The PDK used here is IHP SG13G2 with a modified .lib file: the timing, capacitance and power values were changed, while the .lef, .gds and wire RC files are unchanged. All results below are for the modified .lib, and differ from what the original PDK gives.

File: config.mk
export PLATFORM = ihp-sg13g2
export DESIGN_NAME = fetch_stage
export DESIGN_NICKNAME = d
export VERILOG_FILES = /design/src/rtl/fetch_stage.sv
export SDC_FILE = /design/constraint.sdc
export NUM_CORES = 1
export LEC_CHECK = 0
export BUFFER_PORTS_ARGS = -buffer_cell sg13g2_buf_2
export CORE_MARGIN = 17
export CORE_UTILIZATION = 40
export DETAILED_ROUTE_END_ITERATION = 10
export LIB_FILES = /design/modified/sg13g2_stdcell_typ_1p20V_25C.lib
export PLACE_DENSITY = 0.63
export SLEW_MARGIN = 25
export SYNTH_ARGS = -nofsm -noshare
export SYNTH_HDL_FRONTEND = slang
export SYNTH_SLANG_ARGS = --single-unit
File: constraint.sdc
create_clock -name CLK -period 2.2 [get_ports CLK]
set_input_delay 0.22 -clock CLK [delete_from_list [all_inputs] [get_ports CLK]]
set_output_delay 0.22 -clock CLK [all_outputs]
set_load 0.02 [all_outputs]
File: src/rtl/fetch_stage.sv
// Instruction fetch stage with IF/ID register, request/ready imem handshake and wrong-path drop.
// Optional FETCH_PERF_CNT_EN adds saturating stall/bubble cycle counters.
module fetch_stage #(
   parameter int                     PC_width    = 32,
   parameter int                     Instr_width = 32,
   parameter logic [PC_width-1:0]    RESET_PC    = '0,
   parameter logic [Instr_width-1:0] NOP_INSTR   = '0
) (
   input  logic                   CLK,
   input  logic                   RST,
   input  logic                   StallF,
   input  logic                   StallD,
   input  logic [1:0]             PCSrcD,
   input  logic [PC_width-1:0]    PCBranchD,
   input  logic [PC_width-1:0]    PCJumpD,
   output logic                   ImemReq,
   output logic [PC_width-1:0]    ImemAddr,
   input  logic [Instr_width-1:0] ImemRdata,
   input  logic                   ImemReady,
   output logic [PC_width-1:0]    PCF,
   output logic [Instr_width-1:0] InstrD,
   output logic [PC_width-1:0]    PCPlus4D,
   output logic                   ValidD
`ifdef FETCH_PERF_CNT_EN
   ,
   output logic [31:0]            StallCycles,
   output logic [31:0]            BubbleCycles
`endif
);

   typedef enum logic {S_FETCH, S_DROP} state_t;

   state_t                 state_q, state_d;
   logic [PC_width-1:0]    pc_q, pc_d;
   logic [PC_width-1:0]    pending_q, pending_d;
   logic [Instr_width-1:0] instr_q, instr_d;
   logic [PC_width-1:0]    pcplus4_q, pcplus4_d;
   logic                   valid_q, valid_d;

   logic                   redirect;
   logic                   take;
   logic [PC_width-1:0]    target;
   logic [PC_width-1:0]    pc_plus4;

   assign redirect = (PCSrcD != 2'b00) & ~StallD;
   assign target   = PCSrcD[1] ? PCJumpD : PCBranchD;
   assign pc_plus4 = pc_q + PC_width'(4);
   assign take     = (state_q == S_FETCH) & ImemReady & ~StallF & ~redirect;

   always_comb begin
      state_d   = state_q;
      pc_d      = pc_q;
      pending_d = pending_q;
      instr_d   = instr_q;
      pcplus4_d = pcplus4_q;
      valid_d   = valid_q;

      case (state_q)
         S_FETCH: begin
            // A redirect without a response leaves a stale request outstanding; drain it first.
            if (redirect) begin
               if (ImemReady) begin
                  pc_d = target;
               end else begin
                  pending_d = target;
                  state_d   = S_DROP;
               end
            end else if (take) begin
               pc_d = pc_plus4;
            end
         end
         S_DROP: begin
            if (redirect)
               pending_d = target;
            if (ImemReady) begin
               pc_d    = redirect ? target : pending_q;
               state_d = S_FETCH;
            end
         end
         default: state_d = S_FETCH;
      endcase

      if (!StallD) begin
         if (take) begin
            instr_d   = ImemRdata;
            pcplus4_d = pc_plus4;
            valid_d   = 1'b1;
         end else begin
            instr_d = NOP_INSTR;
            valid_d = 1'b0;
         end
      end
   end

   always_ff @(posedge CLK) begin
      if (RST) begin
         state_q   <= S_FETCH;
         pc_q      <= RESET_PC;
         pending_q <= '0;
         instr_q   <= NOP_INSTR;
         pcplus4_q <= '0;
         valid_q   <= 1'b0;
      end else begin
         state_q   <= state_d;
         pc_q      <= pc_d;
         pending_q <= pending_d;
         instr_q   <= instr_d;
         pcplus4_q <= pcplus4_d;
         valid_q   <= valid_d;
      end
   end

   assign ImemReq  = ~RST;
   assign ImemAddr = pc_q;
   assign PCF      = pc_q;
   assign InstrD   = instr_q;
   assign PCPlus4D = pcplus4_q;
   assign ValidD   = valid_q;

`ifdef FETCH_PERF_CNT_EN
   logic [31:0] stall_cnt_q, stall_cnt_d;
   logic [31:0] bubble_cnt_q, bubble_cnt_d;

   always_comb begin
      stall_cnt_d  = stall_cnt_q;
      bubble_cnt_d = bubble_cnt_q;
      if (~ImemReady && stall_cnt_q != 32'hFFFF_FFFF)
         stall_cnt_d = stall_cnt_q + 32'd1;
      if (~StallD && ~take && bubble_cnt_q != 32'hFFFF_FFFF)
         bubble_cnt_d = bubble_cnt_q + 32'd1;
   end

   always_ff @(posedge CLK) begin
      if (RST) begin
         stall_cnt_q  <= '0;
         bubble_cnt_q <= '0;
      end else begin
         stall_cnt_q  <= stall_cnt_d;
         bubble_cnt_q <= bubble_cnt_d;
      end
   end

   assign StallCycles  = stall_cnt_q;
   assign BubbleCycles = bubble_cnt_q;
`endif

endmodule

File: ihp-sg13g2_excerpts/config.mk
# From ihp-sg13g2/config.mk (excerpt)
# A value set with ?= is a default, which the design's own settings replace.
export DONT_USE_CELLS += \
sg13g2_lgcp_1 \
sg13g2_sighold \
sg13g2_slgcp_1 \
sg13g2_dfrbp_2
export IO_PLACER_V ?= Metal2
export IO_PLACER_H ?= Metal3
export CORE_MARGIN ?= 17.5
export PLACE_DENSITY ?= 0.65
export MIN_ROUTING_LAYER    ?= Metal2
export MAX_ROUTING_LAYER    ?= Metal5
File: ihp-sg13g2_excerpts/tech.lef
# From ihp-sg13g2/lef/sg13g2_tech.lef (excerpt)
LAYER Metal1
  TYPE ROUTING ;
  DIRECTION HORIZONTAL ;
  PITCH 0.42 ;
  WIDTH 0.16 ;
END Metal1
LAYER Metal2
  TYPE ROUTING ;
  DIRECTION VERTICAL ;
  PITCH 0.48 ;
  WIDTH 0.20 ;
END Metal2
LAYER Metal3
  TYPE ROUTING ;
  DIRECTION HORIZONTAL ;
  PITCH 0.42 ;
  WIDTH 0.20 ;
END Metal3
LAYER Metal4
  TYPE ROUTING ;
  DIRECTION VERTICAL ;
  PITCH 0.48 ;
  WIDTH 0.20 ;
END Metal4
LAYER Metal5
  TYPE ROUTING ;
  DIRECTION HORIZONTAL ;
  PITCH 0.42 ;
  WIDTH 0.20 ;
END Metal5
# From ihp-sg13g2/lef/sg13g2_stdcell.lef (excerpt)
SITE CoreSite
  CLASS CORE ;
  SIZE 0.48 BY 3.78 ;
END CoreSite
File: ihp-sg13g2_excerpts/setRC.tcl
# From ihp-sg13g2/setRC.tcl (excerpt)
# kohm/um and pF/um, for estimates until the routed wires are extracted.
set_layer_rc -layer Metal2 -resistance 2.53519E-03 -capacitance 1.69121E-04
set_layer_rc -layer Metal3 -resistance 1.54329E-03 -capacitance 1.82832E-04
set_layer_rc -layer Metal4 -resistance 6.31424E-04 -capacitance 1.66454E-04
set_layer_rc -layer Metal5 -resistance 6.84051E-04 -capacitance 8.57431E-05
set_wire_rc -signal -resistance 2.07259E-03 -capacitance 1.73072E-04
set_wire_rc -clock -resistance 2.48603E-03 -capacitance 1.44812E-04
File: ihp-sg13g2_excerpts/modified/cells.lib
/* modified .lib (not the original values) */
/* Excerpt of the modified library that the flow read. It holds, for a selection of cell families,
   the type with the most instances after synthesis of the first run. It also covers part of the
   worst setup path after layout of the first run. Delay tables are given for some arcs of that
   path, cut to the rows and columns near its slews and loads. Where several tables fit an arc's
   edges, the slowest sets its delay; tables that set no delay on this path are left out. Further
   tables are examples, with their first few index points only. Everything else is left out. */
/* /design/modified/sg13g2_stdcell_typ_1p20V_25C.lib (modified) */
library (sg13g2_stdcell_typ_1p20V_25C) {
  delay_model : table_lookup;
  capacitive_load_unit (1,pf);
  leakage_power_unit : "1pW";
  time_unit : "1ns";
  voltage_unit : "1V";
  nom_voltage : 1.2;
  power_lut_template (POWER_7x7ds1) {
    variable_1 : input_transition_time;
    variable_2 : total_output_net_capacitance;
  }
  lu_table_template (TIMING_DELAY_7x7ds1) {
    variable_1 : input_net_transition;
    variable_2 : total_output_net_capacitance;
  }
  power_lut_template (passive_POWER_7x1ds1) {
    variable_1 : input_transition_time;
  }
  cell (sg13g2_a21o_1) {
    area : 12.7008;
    pin (X) {
      direction : "output";
      function : "((A1*A2)+B1)";
      max_capacitance : 0.3;
      timing () {
        related_pin : "B1";
        timing_sense : positive_unate;
        timing_type : combinational;
        when : "(A1 * !A2)";
        cell_rise (TIMING_DELAY_7x7ds1) {
          index_1 ("0.174, 0.3294, 0.6408");
          index_2 ("0.001, 0.0234");
          values ( \
            "0.125512, 0.206923", \
            "0.159909, 0.246836", \
            "0.206971, 0.305306" \
          );
        }
      }
    }
    pin (A1) {
      direction : "input";
      capacitance : 0.00290781;
    }
    pin (A2) {
      direction : "input";
      capacitance : 0.00300385;
    }
    pin (B1) {
      direction : "input";
      capacitance : 0.00281584;
    }
  }
  cell (sg13g2_a21oi_1) {
    area : 9.072;
    cell_leakage_power : 117.911;
    pin (Y) {
      direction : "output";
      function : "!((A1*A2)+B1)";
      max_capacitance : 0.3;
    }
    pin (A1) {
      direction : "input";
      capacitance : 0.00322489;
    }
    pin (A2) {
      direction : "input";
      capacitance : 0.00326295;
    }
    pin (B1) {
      direction : "input";
      capacitance : 0.00307977;
    }
  }
  cell (sg13g2_a221oi_1) {
    area : 14.5152;
    pin (Y) {
      direction : "output";
      function : "!((A1*A2)+(B1*B2)+C1)";
      max_capacitance : 0.3;
      timing () {
        related_pin : "A2";
        timing_sense : negative_unate;
        timing_type : combinational;
        when : "(A1 * B1 * !B2 * !C1)";
        cell_rise (TIMING_DELAY_7x7ds1) {
          index_1 ("0.174, 0.3294");
          index_2 ("0.001, 0.0234");
          values ( \
            "0.196562, 0.432938", \
            "0.232263, 0.482025" \
          );
        }
      }
    }
    pin (A1) {
      direction : "input";
      capacitance : 0.00317421;
    }
    pin (A2) {
      direction : "input";
      capacitance : 0.00321264;
    }
    pin (B1) {
      direction : "input";
      capacitance : 0.00312925;
    }
    pin (B2) {
      direction : "input";
      capacitance : 0.00323203;
    }
    pin (C1) {
      direction : "input";
      capacitance : 0.00305581;
    }
  }
  cell (sg13g2_and3_1) {
    area : 12.7008;
    cell_leakage_power : 149.595;
    pin (X) {
      direction : "output";
      function : "(A*B*C)";
      max_capacitance : 0.3;
      timing () {
        related_pin : "A";
        timing_sense : positive_unate;
        timing_type : combinational;
        cell_rise (TIMING_DELAY_7x7ds1) {
          index_1 ("0.0186, 0.0966");
          index_2 ("0.001, 0.0234");
          values ( \
            "0.119568, 0.220126", \
            "0.161861, 0.263098" \
          );
        }
      }
    }
    pin (A) {
      direction : "input";
      capacitance : 0.00390501;
    }
    pin (B) {
      direction : "input";
      capacitance : 0.00387219;
    }
    pin (C) {
      direction : "input";
      capacitance : 0.00388462;
    }
  }
  cell (sg13g2_buf_1) {
    area : 7.2576;
    cell_leakage_power : 82.7377;
    pin (X) {
      direction : "output";
      function : "A";
      max_capacitance : 0.3;
      timing () {
        related_pin : "A";
        timing_sense : positive_unate;
        timing_type : combinational;
        cell_rise (TIMING_DELAY_7x7ds1) {
          index_1 ("0.174, 0.3294");
          index_2 ("0.001, 0.0234");
          values ( \
            "0.106902, 0.175902", \
            "0.136895, 0.208785" \
          );
        }
      }
      internal_power () {
        related_pin : "A";
        rise_power (POWER_7x7ds1) {
          index_1 ("0.0186, 0.0966, 0.174");
          index_2 ("0.001, 0.0234");
          values ( \
            "0.00617157, 0.00661437", \
            "0.00587849, 0.00624144", \
            "0.00591952, 0.00618578" \
          );
        }
      }
    }
    pin (A) {
      direction : "input";
      capacitance : 0.00314611;
    }
  }
  cell (sg13g2_dfrbpq_1) {
    area : 48.9888;
    cell_leakage_power : 387.992;
    pin (Q) {
      direction : "output";
      function : "IQ";
      max_capacitance : 0.3;
      timing () {
        related_pin : "CLK";
        timing_sense : non_unate;
        timing_type : rising_edge;
        cell_rise (TIMING_DELAY_7x7ds1) {
          index_1 ("0.0186, 0.0966");
          index_2 ("0.0234, 0.039, 0.0648, 0.108");
          values ( \
            "0.230418, 0.275467, 0.350212, 0.474535", \
            "0.27009, 0.315259, 0.389632, 0.514038" \
          );
        }
      }
    }
    pin (CLK) {
      direction : "input";
      capacitance : 0.00304665;
      internal_power () {
        rise_power (passive_POWER_7x1ds1) {
          index_1 ("0.0186, 0.0966");
          values ( \
            "0.0153551, 0.0148181" \
          );
        }
      }
    }
    pin (D) {
      direction : "input";
      capacitance : 0.00156158;
    }
    pin (RESET_B) {
      direction : "input";
      capacitance : 0.00559533;
    }
    ff (IQ,IQN) {
      clear : "RESET_B'";
      clocked_on : "CLK";
      next_state : "D";
    }
  }
  cell (sg13g2_inv_1) {
    area : 5.4432;
    cell_leakage_power : 51.6626;
    pin (Y) {
      direction : "output";
      function : "!(A)";
      max_capacitance : 0.3;
      timing () {
        related_pin : "A";
        timing_sense : negative_unate;
        timing_type : combinational;
        cell_rise (TIMING_DELAY_7x7ds1) {
          index_1 ("0.0186, 0.0966");
          index_2 ("0.001, 0.0234, 0.039");
          values ( \
            "0.0199478, 0.08235, 0.124293", \
            "0.0386384, 0.123558, 0.167172" \
          );
        }
      }
    }
    pin (A) {
      direction : "input";
      capacitance : 0.00447322;
    }
  }
  cell (sg13g2_mux2_1) {
    area : 18.144;
    cell_leakage_power : 302.997;
    pin (X) {
      direction : "output";
      function : "(!S*A0)+(S*A1)";
      max_capacitance : 0.3;
      timing () {
        related_pin : "A0";
        timing_sense : positive_unate;
        timing_type : combinational;
        cell_rise (TIMING_DELAY_7x7ds1) {
          index_1 ("0.0186, 0.0966, 0.174");
          index_2 ("0.001, 0.0234, 0.039");
          values ( \
            "0.0979808, 0.185564, 0.240616", \
            "0.142025, 0.230021, 0.285192", \
            "0.171996, 0.2611, 0.316449" \
          );
        }
      }
    }
    pin (A0) {
      direction : "input";
      capacitance : 0.00311422;
    }
    pin (A1) {
      direction : "input";
      capacitance : 0.00323076;
    }
    pin (S) {
      direction : "input";
      capacitance : 0.00565635;
    }
  }
  cell (sg13g2_nand2_1) {
    area : 7.2576;
    cell_leakage_power : 63.3716;
    pin (Y) {
      direction : "output";
      function : "!(A*B)";
      max_capacitance : 0.3;
    }
    pin (A) {
      direction : "input";
      capacitance : 0.0041846;
    }
    pin (B) {
      direction : "input";
      capacitance : 0.00431827;
    }
  }
  cell (sg13g2_nand4_1) {
    area : 10.8864;
    pin (Y) {
      direction : "output";
      function : "!(A*B*C*D)";
      max_capacitance : 0.3;
      timing () {
        related_pin : "C";
        timing_sense : negative_unate;
        timing_type : combinational;
        cell_fall (TIMING_DELAY_7x7ds1) {
          index_1 ("0.0186, 0.0966, 0.174");
          index_2 ("0.001, 0.0234, 0.039");
          values ( \
            "0.102947, 0.334248, 0.493507", \
            "0.136292, 0.373233, 0.533034", \
            "0.159592, 0.407121, 0.567824" \
          );
        }
      }
      timing () {
        related_pin : "D";
        timing_sense : negative_unate;
        timing_type : combinational;
        cell_fall (TIMING_DELAY_7x7ds1) {
          index_1 ("0.174, 0.3294");
          index_2 ("0.001, 0.0234");
          values ( \
            "0.16445, 0.407467", \
            "0.198237, 0.46022" \
          );
        }
      }
    }
    pin (A) {
      direction : "input";
      capacitance : 0.00416299;
    }
    pin (B) {
      direction : "input";
      capacitance : 0.00436499;
    }
    pin (C) {
      direction : "input";
      capacitance : 0.00439215;
    }
    pin (D) {
      direction : "input";
      capacitance : 0.00434904;
    }
  }
  cell (sg13g2_nor2_1) {
    area : 7.2576;
    cell_leakage_power : 84.582;
    pin (Y) {
      direction : "output";
      function : "!(A+B)";
      max_capacitance : 0.3;
      internal_power () {
        related_pin : "B";
        rise_power (POWER_7x7ds1) {
          index_1 ("0.0186, 0.0966, 0.174");
          index_2 ("0.001, 0.0234, 0.039");
          values ( \
            "0.0021685, 0.0025741, 0.00257653", \
            "0.00208752, 0.0023282, 0.00236268", \
            "0.00223711, 0.00230673, 0.00232521" \
          );
        }
      }
    }
    pin (A) {
      direction : "input";
      capacitance : 0.0040441;
    }
    pin (B) {
      direction : "input";
      capacitance : 0.00388235;
    }
  }
  cell (sg13g2_nor4_1) {
    area : 10.8864;
    pin (Y) {
      direction : "output";
      function : "!(A+B+C+D)";
      max_capacitance : 0.3;
      timing () {
        related_pin : "D";
        timing_sense : negative_unate;
        timing_type : combinational;
        cell_rise (TIMING_DELAY_7x7ds1) {
          index_1 ("0.0966, 0.174, 0.3294");
          index_2 ("0.001, 0.0234, 0.039");
          values ( \
            "0.112016, 0.428407, 0.643997", \
            "0.134242, 0.460117, 0.675524", \
            "0.166408, 0.527593, 0.744365" \
          );
        }
      }
    }
    pin (A) {
      direction : "input";
      capacitance : 0.00397238;
    }
    pin (B) {
      direction : "input";
      capacitance : 0.00399399;
    }
    pin (C) {
      direction : "input";
      capacitance : 0.0039532;
    }
    pin (D) {
      direction : "input";
      capacitance : 0.00376734;
    }
  }
  cell (sg13g2_o21ai_1) {
    area : 9.072;
    cell_leakage_power : 78.5168;
    pin (Y) {
      direction : "output";
      function : "!((A1+A2)*B1)";
      max_capacitance : 0.3;
      timing () {
        related_pin : "A1";
        timing_sense : negative_unate;
        timing_type : combinational;
        cell_rise (TIMING_DELAY_7x7ds1) {
          index_1 ("0.0186, 0.0966, 0.174");
          index_2 ("0.001, 0.0234");
          values ( \
            "0.0868939, 0.290715", \
            "0.123953, 0.332842", \
            "0.148049, 0.368895" \
          );
        }
      }
    }
    pin (A1) {
      direction : "input";
      capacitance : 0.00387728;
    }
    pin (A2) {
      direction : "input";
      capacitance : 0.00384169;
    }
    pin (B1) {
      direction : "input";
      capacitance : 0.00369107;
    }
  }
  cell (sg13g2_or4_1) {
    area : 14.5152;
    cell_leakage_power : 124.109;
    pin (X) {
      direction : "output";
      function : "(A+B+C+D)";
      max_capacitance : 0.3;
      timing () {
        related_pin : "A";
        timing_sense : positive_unate;
        timing_type : combinational;
        cell_rise (TIMING_DELAY_7x7ds1) {
          index_1 ("0.0186, 0.0966, 0.174");
          index_2 ("0.001, 0.0234");
          values ( \
            "0.072954, 0.148166", \
            "0.11948, 0.194527", \
            "0.151631, 0.228012" \
          );
        }
      }
    }
    pin (A) {
      direction : "input";
      capacitance : 0.00336421;
    }
    pin (B) {
      direction : "input";
      capacitance : 0.0032463;
    }
    pin (C) {
      direction : "input";
      capacitance : 0.00320371;
    }
    pin (D) {
      direction : "input";
      capacitance : 0.00309698;
    }
  }
  cell (sg13g2_tiehi) {
    area : 7.2576;
    cell_leakage_power : 43.5496;
    pin (L_HI) {
      direction : "output";
      function : "1";
    }
  }
  cell (sg13g2_xnor2_1) {
    area : 14.5152;
    cell_leakage_power : 144.128;
    pin (Y) {
      direction : "output";
      function : "!(A^B)";
      max_capacitance : 0.3;
      timing () {
        related_pin : "A";
        timing_sense : non_unate;
        timing_type : combinational;
        cell_rise (TIMING_DELAY_7x7ds1) {
          index_1 ("0.0186, 0.0966, 0.174");
          index_2 ("0.001, 0.0234");
          values ( \
            "0.0870338, 0.298264", \
            "0.1311, 0.349733", \
            "0.158476, 0.394187" \
          );
        }
      }
    }
    pin (A) {
      direction : "input";
      capacitance : 0.00612775;
    }
    pin (B) {
      direction : "input";
      capacitance : 0.00554626;
    }
  }
}
The following results are with the modified .lib, not the original.
Cells and area after synthesis of the first run, for the excerpt's cell types

Cells by type:

| library cell                  | count | area (um^2) |
|---|---|---|
| nor2_1                        | 135   | 979.8 |
| dfrbpq_1                      | 130   | 6,368.5 |
| buf_1                         | 106   | 769.3 |
| o21ai_1                       | 63    | 571.5 |
| a21oi_1                       | 59    | 535.2 |
| mux2_1                        | 37    | 671.3 |
| nand2_1                       | 37    | 268.5 |
| xnor2_1                       | 19    | 275.8 |
| inv_1                         | 19    | 103.4 |
| nand4_1                       | 17    | 185.1 |
| a221oi_1                      | 14    | 203.2 |
| and3_1                        | 14    | 177.8 |
| nor4_1                        | 12    | 130.6 |
| a21o_1                        | 7     | 88.9 |
| or4_1                         | 2     | 29.0 |
| tiehi                         | 1     | 7.3 |
| types not in the excerpt (14) | 189   | 1,891.1 |
| all cells                     | 861   | 13,256.5 |

Worst setup path after layout of the first run, arc by arc

With extracted wires. A load is pins plus wire; the timer also models wire resistance, so a delay can differ from the table's value at that load.

Kind: register -> register
Clock arrival at the launching flip-flop: 0.4304 ns

Arcs:

| library cell | pins     | transitions  | wire delay to the input (ns) | slew at the input (ns) | load (pF) | arc delay (ns) |
|---|---|---|---|---|---|---|
| dfrbpq_1     | CLK -> Q | rise -> rise | 0.0000                       | 0.0238                 | 0.0526    | 0.3163 |
| nand4_1      | D -> Y   | rise -> fall | 0.0022                       | 0.2264                 | 0.0181    | 0.3663 |
| nor4_1       | D -> Y   | fall -> rise | 0.0002                       | 0.3189                 | 0.0118    | 0.3363 |
| buf_1        | A -> X   | rise -> rise | 0.0001                       | 0.3231                 | 0.0174    | 0.1883 |
| nand4_1      | C -> Y   | rise -> fall | 0.0002                       | 0.0860                 | 0.0097    | 0.2234 |
| a221oi_1     | A2 -> Y  | fall -> rise | 0.0001                       | 0.2042                 | 0.0109    | 0.3088 |
| a21o_1       | B1 -> X  | rise -> rise | 0.0002                       | 0.2372                 | 0.0029    | 0.1466 |

Data arrival time: 2.3194 ns
Data required time: 2.5098 ns
Setup slack: 0.1904 ns

The following results are with the modified .lib, not the original.
==> results of run 1 <==
-- path summary, 6_finish.rpt --
path	startpoint	endpoint	slack [ps]	cells past startpoint
max	ImemAddr[22]$_SDFFE_PP0P_	ImemAddr[27]$_SDFFE_PP0P_	190	6
min	ImemRdata[22]	InstrD[22]$_SDFFE_PP0N_	20	3
max reg2reg	ImemAddr[22]$_SDFFE_PP0P_	ImemAddr[27]$_SDFFE_PP0P_	190	6
min reg2reg	PCPlus4D[1]$_SDFFE_PP0P_	PCPlus4D[1]$_SDFFE_PP0P_	360	2
-- final cells by class --
| cell class | instances | share of cell area |
|---|---|---|
| Sequential cell | 130 | 0.346 |
| Multi-Input combinational cell | 600 | 0.324 |
| Timing Repair Buffer | 381 | 0.191 |
| Clock buffer | 51 | 0.0824 |
| Tie cell | 130 | 0.0512 |
| Inverter | 19 | 0.00561 |
-- stage by stage --
stage          setup slack (ps)  power, mW  instances
2_1_floorplan               257       5.23        990
3_3_place_gp                178       5.52       1229
3_5_place_dp                167       5.52       1229
4_1_cts                     159       8.97       1306
5_1_grt                    30.5       9.19       1311
6_report                    190       8.95       1311
-- cells in the mapped netlist (all sizes together) --
library cell  count
tiehi             1
nand4            17
nand2            37
nand3            35
xnor2            19
or4               2
mux2             37
and3             14
or2               2
nor4             14
or3               1
a21o              7
nor3             55
nand3b            2
nand2b           13
and2             12
and4              5
a21oi            59
buf             111
a22oi            36
o21ai            63
nor2b            14
nor2            135
inv              19
xor2              7
dfrbpq          130
a221oi           14
-- placed cells by master (no fill, tap or decap), types with 19 or more instances in the layout --
| master | instances |
|---|---|
| buf_8 | 36 |
| dlygate4sd3_1 | 31 |
| nor3_1 | 55 |
| mux2_1 | 37 |
| nor2_1 | 134 |
| a22oi_1 | 36 |
| inv_1 | 19 |
| dfrbpq_1 | 130 |
| tiehi | 130 |
| o21ai_1 | 63 |
| xnor2_1 | 19 |
| a21oi_1 | 59 |
| buf_1 | 111 |
| buf_2 | 238 |
| nand2_1 | 37 |
| nand3_1 | 35 |
-- metal layers --
layer / vias up / routed length, um / GRT usage
Metal4: 3 / 895 / 0
Metal1: 3854 / - / -
Metal5: - / 19 / 0
Metal3: 138 / 17100 / 0.175
Metal2: 3342 / 17800 / 0.231
-- power groups by stage --
stage	combinational, mW	sequential, mW	clock [mW]
after floorplan	0.451	4.78	0
after global placement	0.758	4.76	0
after detailed placement	0.762	4.76	0
after CTS	0.797	4.73	3.45
after global routing	0.875	4.73	3.58
final	0.806	4.73	3.41
-- worst register-to-register path, stage delays in order (launching register included) --
cell and delay (ps):
dfrbpq_1 320, nand4_1 370, nor4_1 340, buf_1 190, nand4_1 220, a221oi_1 310
a21o_1 150
-- flip-flops by register name, summed over array words and instances (netlist names) --
name	count
ImemAddr	32
InstrD	32
PCPlus4D	32
ValidD	1
pending_q	32
state_q	1
-- repair_timing --
action | 4_1_cts | 5_1_grt
hold buffers | 26 | 5
setup endpoints to repair | 0 | 3
endpoints found under the hold margin | 27 | 5
gates resized for setup | 0 | 2
-- kinds of logic (layout without fill, tap and decap cells) --
group	Yosys count	count (layout)	share of synthesized area
mux	37	37	0.0506
other cells	1	130	0.000547
compound gates	179	179	0.135
xor+xnor	26	26	0.0285
flops	130	130	0.480
simple gates	358	358	0.235
buf+inv	130	451	0.0701
==> results.toml, run 1 <==
[yosys]
yosysTopAreaCellShare = 0.480
syn_avg_cell_area_sq_um = 15.4
ys_ff_latch = 130
seq_area_frac_synth = 0.480
yosysUniqueCellTypes = 30
synth_top_area_cell = "dfrbpq_1"
ys_top_cells_by_area = "dfrbpq_1 (48%), nor2_1 (7.4%), buf_1 (5.8%)"
syn_inst = 861
syn-cell-area_sq_um = 13300
ys.warnings.count = 1

[floorplanning]
die_height_um = 216
initial_utilization = 0.411
ios = 233
die_w_um = 216
fp.coreArea_sq_um = 32200
n_tap_cell = 0
die_area_sq_um = 46700
num_rows = 47

[route]
wl_per_cell_um = 27.3
vias = 7337
drc = 0
vias_per_cell = 5.60
wl_um = 35800
ant_nets = 0
dr.pass1.iters = 4
drt-initial-drc-count = 325

[timing]
rsz0062_at_grt = "false"
skew_ps = 17.4
setup_tns_ps = 0
max_freq_ghz = 0.498
slew_headroom = 0.764
whs_ps = 22.9
drv_slew = 0
tightestPinTransition_ps = 591
hold_viol_final = 0
fin_crit_sh = 0.913
fin_crit_ps = 2010
setup_viol = 0
drv_fanout = 1

[cells_and_area]
fin_nets = 1414
final_core_util = 0.572
fin_area_sq_um = 18400
insertedDiodeCount = 0
area_growth_pct = 39.0
fill_cells = 1806
drive_above_1_share = 0.224
multi_input_area_sq_um = 5970
seqCellArea_sq_um = 6370

[clock_tree]
clock_sinks = 130
cts-buffers-inserted = 49
cts_setup_buffers = 0
cts_tree = "built"
cts_max_level = 5
clk_pin_slew_worst_paths_ps = 30
ctsLongestPathBuffers = 3
clockRootBuffer = "buf_8"
clk-insertion-delay-late_ps = 450

[power]
p_sw_mw = 1.59
power_density_nw_per_um2 = 485
power.clock.fraction = 0.382
max-vdd-ir-drop_uv = 10100
seq_power_share = 0.528
p_leak_nw = 746
power.internal_mw = 7.36
switching_share = 0.178
combPwrFrac = 0.090

[run_status]
outcome = "complete, but fails checks"
violations = "fanout limit"

[critical_path]
slowest_stage = "nand4_1"
cp.required_ps = 2510
crit_chain = "nand4_1, nor4_1, buf_1, nand4_1, a221oi_1, a21o_1"
crit_type = "reg -> reg"
worstPathMaxFanout = 8
slowest_delay_ps = 370
start_kind = "register"
crit_buf_inv = 1
cp_top_family = "simple AND/OR/NAND/NOR gates"
cp-end-kind = "register"
arrival_ps = 2320
crit_top_cell = "nand4_1"

[global_routing]
antenna_found_initial = 0
overflow = 0
grt_max_degree = 17
grtUsageTotal = 0.100
grt_pass1_wl_um = 53600
grt_pass1_vias = 7722

[hold_path]
min_path_type = "in -> reg"

[placed_design]
placedInstanceArea_sq_um = 16400
io_buffers = 232
dp_hpwl_um = 28200
place.gp.congestion = 0.560

[run]
maxCapViolCount = 0
Note: power is estimated with default switching activity, not from simulation.
==> inputs of run 2 (changes only) <==
- ABC_AREA: not set -> 1
- PLACE_DENSITY: 0.63 -> 0.64
- SLEW_MARGIN: 25 -> not set
The following results are with the modified .lib, not the original.
==> results.toml, run 2 <==
[timing]
max_freq_ghz = 0.298
setup_viol = 31
drv_slew = 0
rsz0062_at_grt = "true"
slew_headroom = 0.862
hold_viol_final = 0
fin_ws_ps = -1150
fin_crit_ps = 3350
tightestPinTransition_ps = 345
drv_fanout = 1
skew_ps = 6.72
fin_crit_sh = 1.52
setup_tns_ps = -23220

[yosys]
syn-cell-area_sq_um = 12000
ys_top_cells_by_area = "dfrbpq_1 (53%), nor2_1 (10%), a221oi_1 (5.3%)"
yosysUniqueCellTypes = 22
ys.warnings.count = 1
ys_top_cells_by_count = "nor2_1 (165), dfrbpq_1 (130), buf_1 (88)"
syn_inst = 743
synth_ff_type = "dfrbpq_1"
yosysTopAreaCellShare = 0.532
seq_area_frac_synth = 0.532
syn_avg_cell_area_sq_um = 16.1
ys_ff_latch = 130
synth.most_common_cell = "nor2_1"
synth_top_area_cell = "dfrbpq_1"

[global_routing]
overflow = 0
grt_pass1_wl_um = 48900
antenna_found_initial = 0
grt_max_degree = 17
grtUsageTotal = 0.0998
grt_pass1_vias = 7338

[power]
totalPowerFinal_mw = 8.95
power_density_nw_per_um2 = 510
p_leak_nw = 652
max-vdd-ir-drop_uv = 5460

[cells_and_area]
final_cells = 1248
fill_cells = 1558
drive_above_1_share = 0.268
final_core_util = 0.599
insertedDiodeCount = 0
area_growth_pct = 46.7
fin_area_sq_um = 17600
fin_nets = 1350
layout_commonest_cell = "buf_2"
final_cell_mix = "buf_2 (245), nor2_1 (155), buf_1 (150), tiehi (130), dfrbpq_1 (127)"

[route]
vias_per_cell = 5.23
ant_nets = 0
vias = 6529
wl_um = 30800
drc = 0
wl_per_cell_um = 24.7
dr.pass1.iters = 4
drt-initial-drc-count = 365

[placed_design]
io_buffers = 232
dp.cells = 1155
placedInstanceArea_sq_um = 15500
place.gp.congestion = 0.551
dp_hpwl_um = 23600

[critical_path]
worstPathMaxFanout = 3
timing.rr.start = "ImemAddr[3]$_SDFFE_PP0P_"
reg2reg_slack_ps = -1150
cp.required_ps = 2500
crit_type = "reg -> reg"
start_kind = "register"
arrival_ps = 3650
regToRegEndpoint = "PCPlus4D[31]$_SDFFE_PP0P_"
r2r_cells = 20
cp-end-kind = "register"
startpoint = "ImemAddr[3]$_SDFFE_PP0P_"

[clock_tree]
clock_sinks = 130
clk_pin_slew_worst_paths_ps = 30
clockRootBuffer = "buf_8"
clk-insertion-delay-late_ps = 440
cts_tree = "built"
ctsLongestPathBuffers = 3
cts-buffers-inserted = 49
cts_max_level = 5

[hold_path]
min_path_cells = 3
min_to = "InstrD[13]$_SDFFE_PP0N_"
min_path_type = "in -> reg"
min_from = "ImemRdata[13]"

[floorplanning]
num_rows = 45
initial_utilization = 0.409
n_tap_cell = 0
die_w_um = 207
die_area_sq_um = 42900
die_height_um = 207
fp.coreArea_sq_um = 29300
ios = 233

[run]
maxCapViolCount = 0

[run_status]
violations = "fanout limit, setup timing"
outcome = "complete, but fails checks"
## run 2: cell types whose count changed after synthesis, moves of 18 or more
cell / change
a21oi_1: -26
inv_1: +26
nor2_1: +30
buf_1: -18
a221oi_1: +30
nand3_1: -24
o21ai_1: -44
## run 2: cells by family after synthesis
kind of cell	after synthesis	synth area share
buffers and inverters	133	0.0738
xor gates and xnor gates	21	0.0254
other	1	0.000606
DFF	130	0.532
AOI/OAI and AO/OA	132	0.125
and+or+nand+nor	300	0.204
muxes	26	0.0394
## run 2: critical path: stages, from the launching register on
cell	delay [ps]
dfrbpq_2	200
nand2_2	100
nor3_2	140
nand4_1	170
buf_2	130
nor3_2	170
buf_1	120
nand3_1	90
buf_2	130
nor3_2	140
nand3_1	190
nor3_2	190
nand3_1	240
nor3_2	210
nand3_1	180
buf_2	130
nor3_2	150
nand3_1	170
nand2_1	130
and2_1	160
a21oi_1	60
## run 2: metrics by stage
stage                     hold slack, ps  setup WS [ps]
after global placement               306           -724
final                               23.5          -1150
after global routing               0.747          -1380
after floorplan                      285          -1150
after CTS                          0.292           -823
after detailed placement             315           -802
## run 2: power breakdown
part           internal [mW]  switching [mW]  total [mW]
clock                   2.36            1.04        3.40
combinational          0.345           0.463       0.809
sequential              4.67          0.0721        4.74
total                   7.37            1.58        8.95
## run 2: worst max path at each step
stage | endpoint | cells past startpoint
6_report | PCPlus4D[31]$_SDFFE_PP0P_ | 20
5_1_grt | PCPlus4D[31]$_SDFFE_PP0P_ | 20
4_1_cts | ImemAddr[30]$_SDFFE_PP0P_ | 17
3_5_place_dp | PCPlus4D[28]$_SDFFE_PP0P_ | 17
3_3_place_gp | ImemAddr[31]$_SDFFE_PP0P_ | 19
2_1_floorplan | ImemAddr[30]$_SDFFE_PP0P_ | 15
## run 2: cell type report
| cell class | instances | area (sq um) | share of cell area |
|---|---|---|---|
| inverters | 45 | 245 | 0.0139 |
| tie cells | 130 | 943 | 0.0537 |
| clock buffers | 52 | 1530 | 0.0869 |
| multi-input cells | 479 | 4820 | 0.274 |
| repair buffers | 412 | 3660 | 0.208 |
| flip-flops and latches | 130 | 6370 | 0.363 |
## run 2: routing by layer
metal | track usage | routed length, um | vias to the layer above
Metal1 | - | - | 3504
Metal2 | 0.235 | 15700 | 2919
Metal3 | 0.165 | 14400 | 106
Metal4 | 0.00663 | 714 | 0
Metal5 | 0 | 0 | -
## run 2: repair_timing
item | CTS | global route
hold endpoints to repair | 12 | 2
hold buffers | 11 | 2
pin swaps | 9 | 42
setup endpoints to repair | 28 | 50
setup buffers | 108 | 18
resized for setup | 10 | 23
